==> config.mk <==
export PLATFORM = asap7
export DESIGN_NAME = dll_rate_update
export DESIGN_NICKNAME = d
export VERILOG_FILES = /design/src/rtl/dll_rate_update_pkg.sv /design/src/rtl/dll_rate_update_sat.sv /design/src/rtl/dll_rate_update.sv
export SDC_FILE = /design/constraint.sdc
export NUM_CORES = 2
export LEC_CHECK = 0
export CAP_MARGIN = 20
export CORE_ASPECT_RATIO = 1.25
export CORE_MARGIN = 1.2
export CORE_UTILIZATION = 43
export CORNER = WC
export CTS_CLUSTER_DIAMETER = 8
export DETAILED_ROUTE_END_ITERATION = 10
export DONT_BUFFER_PORTS = 1
export PLACE_DENSITY = 0.68
export SLEW_MARGIN = 40
export SYNTH_ARGS = -nofsm -noshare
export SYNTH_HDL_FRONTEND = slang
export SYNTH_SLANG_ARGS = --single-unit
==> constraint.sdc <==
# times in ps, capacitances in fF
create_clock -name clk -period 5850 [get_ports clk]
set_clock_uncertainty 20 [all_clocks]
set_input_delay 585 -clock clk [delete_from_list [all_inputs] [get_ports clk]]
set_output_delay 585 -clock clk [all_outputs]
set_load 0.5 [all_outputs]
==> src/rtl/dll_rate_update_pkg.sv <==
// Shared DLL rate-loop definitions (the dll.vh contents) and the package consumed by dll_rate_update.
// The macros live outside the package so channel/increment sizing stays common to all DLL blocks.
`ifndef DLL_VH
`define DLL_VH
`define NUM_CHANNELS        12
`define CHANNEL_ID_WIDTH    4
`define DLL_DPHI_WIDTH      16
`define CA_PHASE_INC_WIDTH  24
`define DLL_CORR_WIDTH      25
`define CA_PHASE_INC_NOM    24'h400000
`define CA_PHASE_INC_MIN    24'h3F0000
`define CA_PHASE_INC_MAX    24'h410000
`endif

package dll_rate_update_pkg;

  localparam int unsigned CHAN_W = `CHANNEL_ID_WIDTH;
  localparam int unsigned DPHI_W = `DLL_DPHI_WIDTH;
  localparam int unsigned INC_W  = `CA_PHASE_INC_WIDTH;
  localparam int unsigned CORR_W = `DLL_CORR_WIDTH;
  // nominal + corr + proportional term needs two growth bits plus a sign bit
  localparam int unsigned SUM_W  = INC_W + 3;

  localparam logic [INC_W-1:0] INC_NOM = `CA_PHASE_INC_NOM;
  localparam logic [INC_W-1:0] INC_MIN = `CA_PHASE_INC_MIN;
  localparam logic [INC_W-1:0] INC_MAX = `CA_PHASE_INC_MAX;

  localparam longint CORR_MIN_L = -(longint'(1) <<< (CORR_W - 1));
  localparam longint CORR_MAX_L = (longint'(1) <<< (CORR_W - 1)) - 1;
  localparam longint INC_MIN_L  = longint'(INC_MIN);
  localparam longint INC_MAX_L  = longint'(INC_MAX);

  typedef struct packed {
    logic [CHAN_W-1:0] tag;
    logic [DPHI_W-1:0] dphi;
    logic [INC_W-1:0]  nom;
    logic [CORR_W-1:0] corr;
  } s1_entry_t;

endpackage

==> src/rtl/dll_rate_update_sat.sv <==
// Signed clamp of a wide value into [MIN_V, MAX_V], narrowed to OUT_W bits, with a clamp flag.
module dll_rate_sat #(
  parameter int unsigned IN_W  = 27,
  parameter int unsigned OUT_W = 24,
  parameter longint      MIN_V = 0,
  parameter longint      MAX_V = 1
) (
  input  logic signed [IN_W-1:0] val_i,
  output logic [OUT_W-1:0]       val_o,
  output logic                   sat_o
);

  logic signed [63:0] v;

  assign v = {{(64 - IN_W){val_i[IN_W-1]}}, val_i};

  always_comb begin
    val_o = v[OUT_W-1:0];
    sat_o = 1'b0;
    if (v > MAX_V) begin
      val_o = MAX_V[OUT_W-1:0];
      sat_o = 1'b1;
    end else if (v < MIN_V) begin
      val_o = MIN_V[OUT_W-1:0];
      sat_o = 1'b1;
    end
  end

endmodule

==> src/rtl/dll_rate_update.sv <==
// Per-channel DLL code-rate update: two-stage PI loop filter over flop-array channel state.
module dll_rate_update
  import dll_rate_update_pkg::*;
#(
  parameter int          KP_SHIFT     = 2,
  parameter int          KI_SHIFT     = 6,
  parameter int unsigned NUM_CHANNELS = `NUM_CHANNELS
) (
  input  logic              clk,
  input  logic              reset,
  input  logic              result_ready,
  input  logic [CHAN_W-1:0] result_tag,
  input  logic [DPHI_W-1:0] delta_phase_increment,
  input  logic              aid_valid,
  input  logic [CHAN_W-1:0] aid_tag,
  input  logic [INC_W-1:0]  aid_inc,
  input  logic              aid_clear,
  output logic              upd_valid,
  output logic [CHAN_W-1:0] upd_tag,
  output logic [INC_W-1:0]  code_phase_inc,
  output logic              upd_sat
);

  logic [INC_W-1:0]  nominal_q [NUM_CHANNELS];
  logic [CORR_W-1:0] corr_q    [NUM_CHANNELS];

  s1_entry_t s1_d, s1_q;
  logic      s1_valid_d, s1_valid_q;

  logic              upd_valid_q, upd_sat_q;
  logic [CHAN_W-1:0] upd_tag_q;
  logic [INC_W-1:0]  inc_q;

  logic              res_ok, aid_ok;
  logic [CHAN_W-1:0] rd_idx;

  logic signed [DPHI_W-1:0] dphi_s, ki_s, kp_s;
  logic signed [CORR_W-1:0] corr_s;
  logic signed [CORR_W:0]   corr_sum;
  logic [CORR_W-1:0]        corr_new;
  logic signed [SUM_W-1:0]  sum;
  logic [INC_W-1:0]         inc_d;
  logic                     corr_sat, out_sat;

  assign res_ok = result_ready && (32'(result_tag) < NUM_CHANNELS);
  assign aid_ok = aid_valid && (32'(aid_tag) < NUM_CHANNELS);
  assign rd_idx = res_ok ? result_tag : '0;

  // Stage 1 capture: same-cycle aid beats forwarded corr, which beats the array
  always_comb begin
    s1_valid_d = res_ok;
    s1_d.tag   = result_tag;
    s1_d.dphi  = delta_phase_increment;
    s1_d.nom   = nominal_q[rd_idx];
    s1_d.corr  = corr_q[rd_idx];
    if (s1_valid_q && (s1_q.tag == result_tag))
      s1_d.corr = corr_new;
    if (aid_ok && (aid_tag == result_tag)) begin
      s1_d.nom = aid_inc;
      if (aid_clear)
        s1_d.corr = '0;
    end
  end

  assign dphi_s = s1_q.dphi;
  assign corr_s = s1_q.corr;
  assign ki_s   = dphi_s >>> KI_SHIFT;
  assign kp_s   = dphi_s >>> KP_SHIFT;

  assign corr_sum = {corr_s[CORR_W-1], corr_s}
                  + {{(CORR_W + 1 - DPHI_W){ki_s[DPHI_W-1]}}, ki_s};

  dll_rate_sat #(
    .IN_W  (CORR_W + 1),
    .OUT_W (CORR_W),
    .MIN_V (CORR_MIN_L),
    .MAX_V (CORR_MAX_L)
  ) u_corr_sat (
    .val_i (corr_sum),
    .val_o (corr_new),
    .sat_o (corr_sat)
  );

  assign sum = {{(SUM_W - INC_W){1'b0}}, s1_q.nom}
             + {{(SUM_W - CORR_W){corr_new[CORR_W-1]}}, corr_new}
             + {{(SUM_W - DPHI_W){kp_s[DPHI_W-1]}}, kp_s};

  dll_rate_sat #(
    .IN_W  (SUM_W),
    .OUT_W (INC_W),
    .MIN_V (INC_MIN_L),
    .MAX_V (INC_MAX_L)
  ) u_out_sat (
    .val_i (sum),
    .val_o (inc_d),
    .sat_o (out_sat)
  );

  always_ff @(posedge clk or posedge reset) begin
    if (reset) begin
      s1_valid_q  <= 1'b0;
      s1_q        <= '0;
      upd_valid_q <= 1'b0;
      upd_tag_q   <= '0;
      inc_q       <= INC_NOM;
      upd_sat_q   <= 1'b0;
    end else begin
      s1_valid_q  <= s1_valid_d;
      s1_q        <= s1_d;
      upd_valid_q <= s1_valid_q;
      if (s1_valid_q) begin
        upd_tag_q <= s1_q.tag;
        inc_q     <= inc_d;
        // a saturated integrator always drives the sum out of range as well
        upd_sat_q <= out_sat | corr_sat;
      end
    end
  end

  // Aid writes follow the S2 write so an aid_clear on the same channel wins
  always_ff @(posedge clk or posedge reset) begin
    if (reset) begin
      for (int unsigned i = 0; i < NUM_CHANNELS; i++) begin
        nominal_q[i] <= INC_NOM;
        corr_q[i]    <= '0;
      end
    end else begin
      if (s1_valid_q)
        corr_q[s1_q.tag] <= corr_new;
      if (aid_ok) begin
        nominal_q[aid_tag] <= aid_inc;
        if (aid_clear)
          corr_q[aid_tag] <= '0;
      end
    end
  end

  assign upd_valid      = upd_valid_q;
  assign upd_tag        = upd_tag_q;
  assign code_phase_inc = inc_q;
  assign upd_sat        = upd_sat_q;

endmodule
* Word-level counts from Yosys, hierarchy flattened
Index checks and enable logic that the tools add are counted.
** Cells by class
- Add/subtract/negate cells :: 3
- Multiply operators :: 0
- Divide/modulo/power cells :: 0
- Order comparisons :: 11
- Equal/unequal tests :: 2
- Shift-type cells :: 0
- Multiplexer cells :: 29
- Bitwise logic cells :: 6
- Reduce and logical (&&, ||, !) cells :: 6
** Operators by type and width (count)
- 300-bit 2-to-1 mux :: 3
- 300-bit AND :: 1
- 300-bit bitwise mux :: 1
- 300-bit NOT :: 1
- 288-bit bitwise mux :: 1
- 25-bit demux with 4-bit select :: 2
- 25-bit 2-to-1 mux :: 8
- 24-bit 2-to-1 mux :: 5
- 25-bit binary-select mux with 4-bit select :: 1
- 24-bit binary-select mux with 4-bit select :: 1
- 24-bit demux with 4-bit select :: 1
- 49-bit 2-to-1 mux :: 1
- 26-bit by 14-bit adder with 27-bit output :: 1
- 27-bit by 24-bit > comparator with 1-bit output (second input constant) :: 1
- 27-bit by 23-bit less-than comparator with 1-bit output (second input constant) :: 1
- 25-bit by 10-bit adder with 26-bit output :: 1
- 25-bit by 25-bit adder with 26-bit output :: 1
- 26-bit by 25-bit > comparator with 1-bit output (second input constant) :: 1
- 26-bit by 25-bit less-than comparator with 1-bit output (second input constant) :: 1
- 5-bit greater-or-equal comparator (second input constant) :: 3
- 4-bit NOT with 5-bit output :: 3
- 5-bit by 1-bit less-than comparator with 1-bit output (second input constant) :: 2
- 4-bit equality test :: 2
- 4-bit less-than comparator (second input constant) :: 2
- 4 further kinds :: 12
** Word-level totals
- Bits in registers :: 688
- Bits in latches :: 0
- RAM bits :: 0
- Memory bits (read-only) :: 0
- Output and inout port bits :: 30
- Logic and storage cells :: 90
- Memories kept :: 0

* Logic depth before layout (Yosys ltp)
- Word-level depth :: 10
- Gate-level depth with buffers :: 37

* By module
A second synthesis with hierarchy kept.
** Second synthesis, totals
- Cells, all modules :: 4026
- Area, all modules :: 588.376 sq um
** Modules (own cells, without submodules)
- dll_rate_update :: times used 1, cells an instance 3930, area each 577.120 sq um
- dll_rate_sat (u_out_sat) :: times used 1, cells an instance 64, area each 6.853 sq um
- dll_rate_sat (u_corr_sat) :: times used 1, cells an instance 32, area each 4.403 sq um

* Worst setup path after synthesis
No wires, ideal clock.
- Path type :: flip-flop to flip-flop
- Start :: register s1_q (netlist bit dphi_s[15])
- End :: register inc_q[0] (netlist: code_phase_inc[0])
- Library setup time :: 34.3 ps
- Arrival :: 1802.9 ps
- Data required time :: 5795.7 ps
- Slack :: 3992.8 ps
- Cell stages (with the launch flop) :: 32
- Buffers on the path :: 6
- Clock period less this slack :: 1857.2 ps
- Path through :: DFFASRHQNx1 BUFx2 XNOR2x2 OR2x2 OA21x2 OR5x1 AO21x1 OA22x2 OR4x2 AO21x1 OAI21x1 FAx1 BUFx2 NOR2x1 BUFx2 AO21x1 BUFx2 INVx1 FAx1 XOR2x2 AND2x2 AND3x4 AND3x1 AOI211x1 XNOR2x1 OR5x1 OR5x1 AOI211x1 OA21x2 BUFx6f BUFx12f AO22x2
** On the way
- Word-level cells in the longest chain between the ends :: 9
** Ends and longest elaborated chain
- start, declared :: RTL line dll_rate_update.sv:27 : s1_entry_t s1_d, s1_q;
- start signal, assigned :: RTL line dll_rate_update.sv:102 : s1_q <= '0;
- start signal, assigned :: RTL line dll_rate_update.sv:109 : s1_q <= s1_d;
- 25-bit by 10-bit adder with 26-bit output :: RTL line dll_rate_update.sv:71 : + {{(CORR_W + 1 - DPHI_W){ki_s[DPHI_W-1]}}, ki_s};
- 26-bit by 25-bit less-than comparator with 1-bit output :: RTL line dll_rate_update_sat.sv:23 : end else if (v < MIN_V) begin
- 25-bit 2-to-1 mux :: RTL line dll_rate_update_sat.sv:23
- 25-bit 2-to-1 mux :: RTL line dll_rate_update_sat.sv:20 : if (v > MAX_V) begin
- 25-bit by 25-bit adder with 26-bit output :: RTL line dll_rate_update.sv:85 : + {{(SUM_W - CORR_W){corr_new[CORR_W-1]}}, corr_new}
- 26-bit by 14-bit adder with 27-bit output * :: RTL line dll_rate_update.sv:86 : + {{(SUM_W - DPHI_W){kp_s[DPHI_W-1]}}, kp_s};
- 27-bit by 23-bit less-than comparator with 1-bit output :: RTL line dll_rate_update_sat.sv:23
- 24-bit 2-to-1 mux :: RTL line dll_rate_update_sat.sv:23
- 24-bit 2-to-1 mux * :: RTL line dll_rate_update_sat.sv:20
- end signal, assigned :: RTL line dll_rate_update.sv:113 : inc_q <= inc_d;
- end, declared :: RTL line dll_rate_update.sv:32 : logic [INC_W-1:0] inc_q;
Every way passes the cells marked *; elsewhere a longest branch is shown, timed or not.
A chain may end at the register's enable or synchronous reset.

* Final worst setup path
- Start :: register s1_q (netlist bit dphi_s[6])
- End :: register inc_q[5] (netlist: code_phase_inc[5])
The elaborated chain is that of the path after synthesis.

==> run metrics <==
status=finished, final reports clean; remaining antenna violation count=0; Clk network pwr share=21.4%; number of setup buffers added after CTS=0; required time worst endpoint=5947 ps; clock root cell=BUFx8; Fillers=6319; sequential power share=35.8%; DR vias=40280; Clock Path Buffers=3; # IOs=83; Syn Inst Count=4058; Pwr Density=727.1 nW/µm²; CP arrival=2177 ps; CTS Sinks=681; CP max FO=35; slew margin rel.=4.930%; GRT overflow=0; Yosys Warn Count=1; I/O Buffers=0; synth unique cells=52; CP Launch Type=flop; Fin Setup TNS=0 ps; Final setup violation count=0; register clock-pin slew on the reported worst setup and hold paths=24 ps; Int Pwr=0.2956 mW; Psw=0.1523 mW; post-synth top area cell=DFFASRHQNx1; Slew Viols, Final=0; Reg area=258.2 µm²; Post-synth top flop=DFFASRHQNx1; most common cell in the netlist=DFFASRHQNx1; post-cts gate resize count=0; hold_ws=64.36 ps; DRT Wirelength=14200 µm; Synth Register Bits=681; final hold viol count=0; Avg Cell Area, Syn=0.1443 µm²; largest net degree at the start of global routing=182; die area=1546 µm²; Die Ht=43.66 µm; Cell Rows=152; DR WL/cell=3.023 µm; maximum VDD drop=0.4124 mV; cell area after synthesis=585.5 µm²; Tightest Pin Transition=304.2 ps; final setup margin=3770 ps; multi-input logic area=268.9 µm²; critical path type=flop to flop; Max Freq=480.8 MHz; Seq/Total Area, Yosys=44.09%; Yosys top cell area share=44.09%; H-tree Lvls=2; CP Capture Type=flop; Post-CTS Hold Fix Bufs=0; leak pwr=5600 nW; placer congestion estimate=0.5776; max incr delay on CP=142 ps; # diodes=0; Comb power frac=42.8%; max_cap viols=0; drt drc=0; Sw Share=33.58%; Final nets=4356; Area Overhead vs Synth=6.532%; Tcrit/Tclk final=35.55%; vias in the first global route=34345; Synth top cells by count=681 x DFFASRHQNx1, 651 x BUFx2, 602 x NAND2x1, 385 x OA21x2, 353 x OA211x2; Tmin final=2080 ps; Worst-Skew Late Latency=155 ps; critical path's most frequent cell=AO21x1; first-pass GRT wire length=20930 µm; RSZ-0062 raised after global routing=no; Placement Setup Slack=3810 ps; share of layout cells above drive strength 1=31.50%; die width=35.40 µm; Initial Util=43.31%; DR iter-0 viols=1177; Pre-antenna DRT Iters=5; cts bufs inserted=48; type of the most critical hold path=flop to flop; via/cell ratio=8.579; async set-reset flop share out of synthesis=100.0%; GRT Total Usage=10.71%; core box area=1352 µm²; leading post-synthesis cells by cell area=DFFASRHQNx1 44%, NAND2x1 9.0%, BUFx2 8.1%, OA211x2 7.0%, OA21x2 6.7%; CTS tree=done; Slowest-stage cell, CP=FAx1; DP HPWL=8648 µm
==> layout by cell type (no fill, tap or decap), drive strengths merged, types with 10 or more instances in the layout <==
master / count
OR2: 114
XNOR2: 54
OR3: 57
AND3: 132
AND2: 76
AO32: 31
OA21: 385
AO21: 161
NAND2: 603
AO221: 166
XOR2: 42
TIEHI: 681
MAJ: 38
AO22: 15
AOI21: 57
INV: 167
CKINVDC: 10
FA: 27
OR4: 10
BUF: 246
DFFASRHQN: 681
OAI21: 115
OA211: 353
NOR2: 45
==> worst max-delay path: cells and delay by family (launching register included) <==
family	cells	cell delay, ps
AO/OA/AOI/OAI	12	621
AND/OR/NAND/NOR	9	566
adder cells (fa/ha/maj)	6	374
buffers and inverters	4	263
flip-flops	1	119
XOR/XNOR	1	63
==> kinds of logic after synthesis <==
kind of cell	Yosys count	share of synthesized area [%]
AO/OA/AOI/OAI	1305	25.42
AND/OR/NAND/NOR	1062	16.07
buffers and inverters	847	9.968
flip-flops	681	44.09
XOR/XNOR	96	2.637
adder cells (fa/ha/maj)	65	1.793
other	2	0.01494
==> routing by layer <==
layer,wire [µm],GRT usage [%]
M4,1824,2.506
M6,0,0
M3,7335,23.05
M7,0,0
M2,4766,24.96
M5,268,1.541
==> registers in the layout, indices dropped and copies added (netlist names) <==
name / count
s1_q: 28
nominal_q: 288
upd_sat: 1
s1_valid_q: 1
corr_s: 25
upd_tag: 4
code_phase_inc: 19
corr_q: 300
dphi_s: 14
upd_valid: 1
==> metrics by stage <==
| stage | total power, mW | utilization, % | cell area, µm² | std cells |
|---|---|---|---|---|
| 6_report | 0.4535 | 46.14 | 623.7 | 4695 |
| 5_1_grt | 0.4663 | 46.14 | 623.7 | 4695 |
| 4_1_cts | 0.4494 | 45.48 | 614.8 | 4655 |
| 3_5_place_dp | 0.3527 | 43.82 | 592.3 | 4567 |
| 3_3_place_gp | 0.3461 | 42.97 | 580.9 | 4487 |
| 2_1_floorplan | 0.3531 | - | 615.2 | 4738 |
==> power by group through the flow <==
| stage | clock, mW | sequential, mW | combinational, mW |
|---|---|---|---|
| 6_report | 0.0970 | 0.162 | 0.194 |
| 2_1_floorplan | 0 | 0.166 | 0.187 |
| 5_1_grt | 0.101 | 0.164 | 0.202 |
| 3_3_place_gp | 0 | 0.164 | 0.182 |
| 3_5_place_dp | 0 | 0.164 | 0.189 |
| 4_1_cts | 0.0974 | 0.162 | 0.190 |
==> final timing paths <==
check                      cells after the start  slack, ps                 end                from
max in group asynchronous                     10       4887          corr_q[70]               reset
min                                            1         64  code_phase_inc[22]  code_phase_inc[22]
max reg2reg                                   32       3770   code_phase_inc[5]           dphi_s[6]
min reg2reg                                    1         64  code_phase_inc[22]  code_phase_inc[22]
min in group asynchronous                      1        397      nominal_q[152]               reset
max                                           32       3770   code_phase_inc[5]           dphi_s[6]
==> final cells by class <==
cell class              count  share of cell area (%)
tie cells                 682                   4.783
multi-input cells        2528                   43.11
clock inverters            23                  0.8135
well taps                 381                   1.781
inverters                 154                   1.096
clock buffers              65                   2.791
repair buffers            181                   4.233
flip-flops and latches    681                   41.39
(Power assumes the default switching activity.)
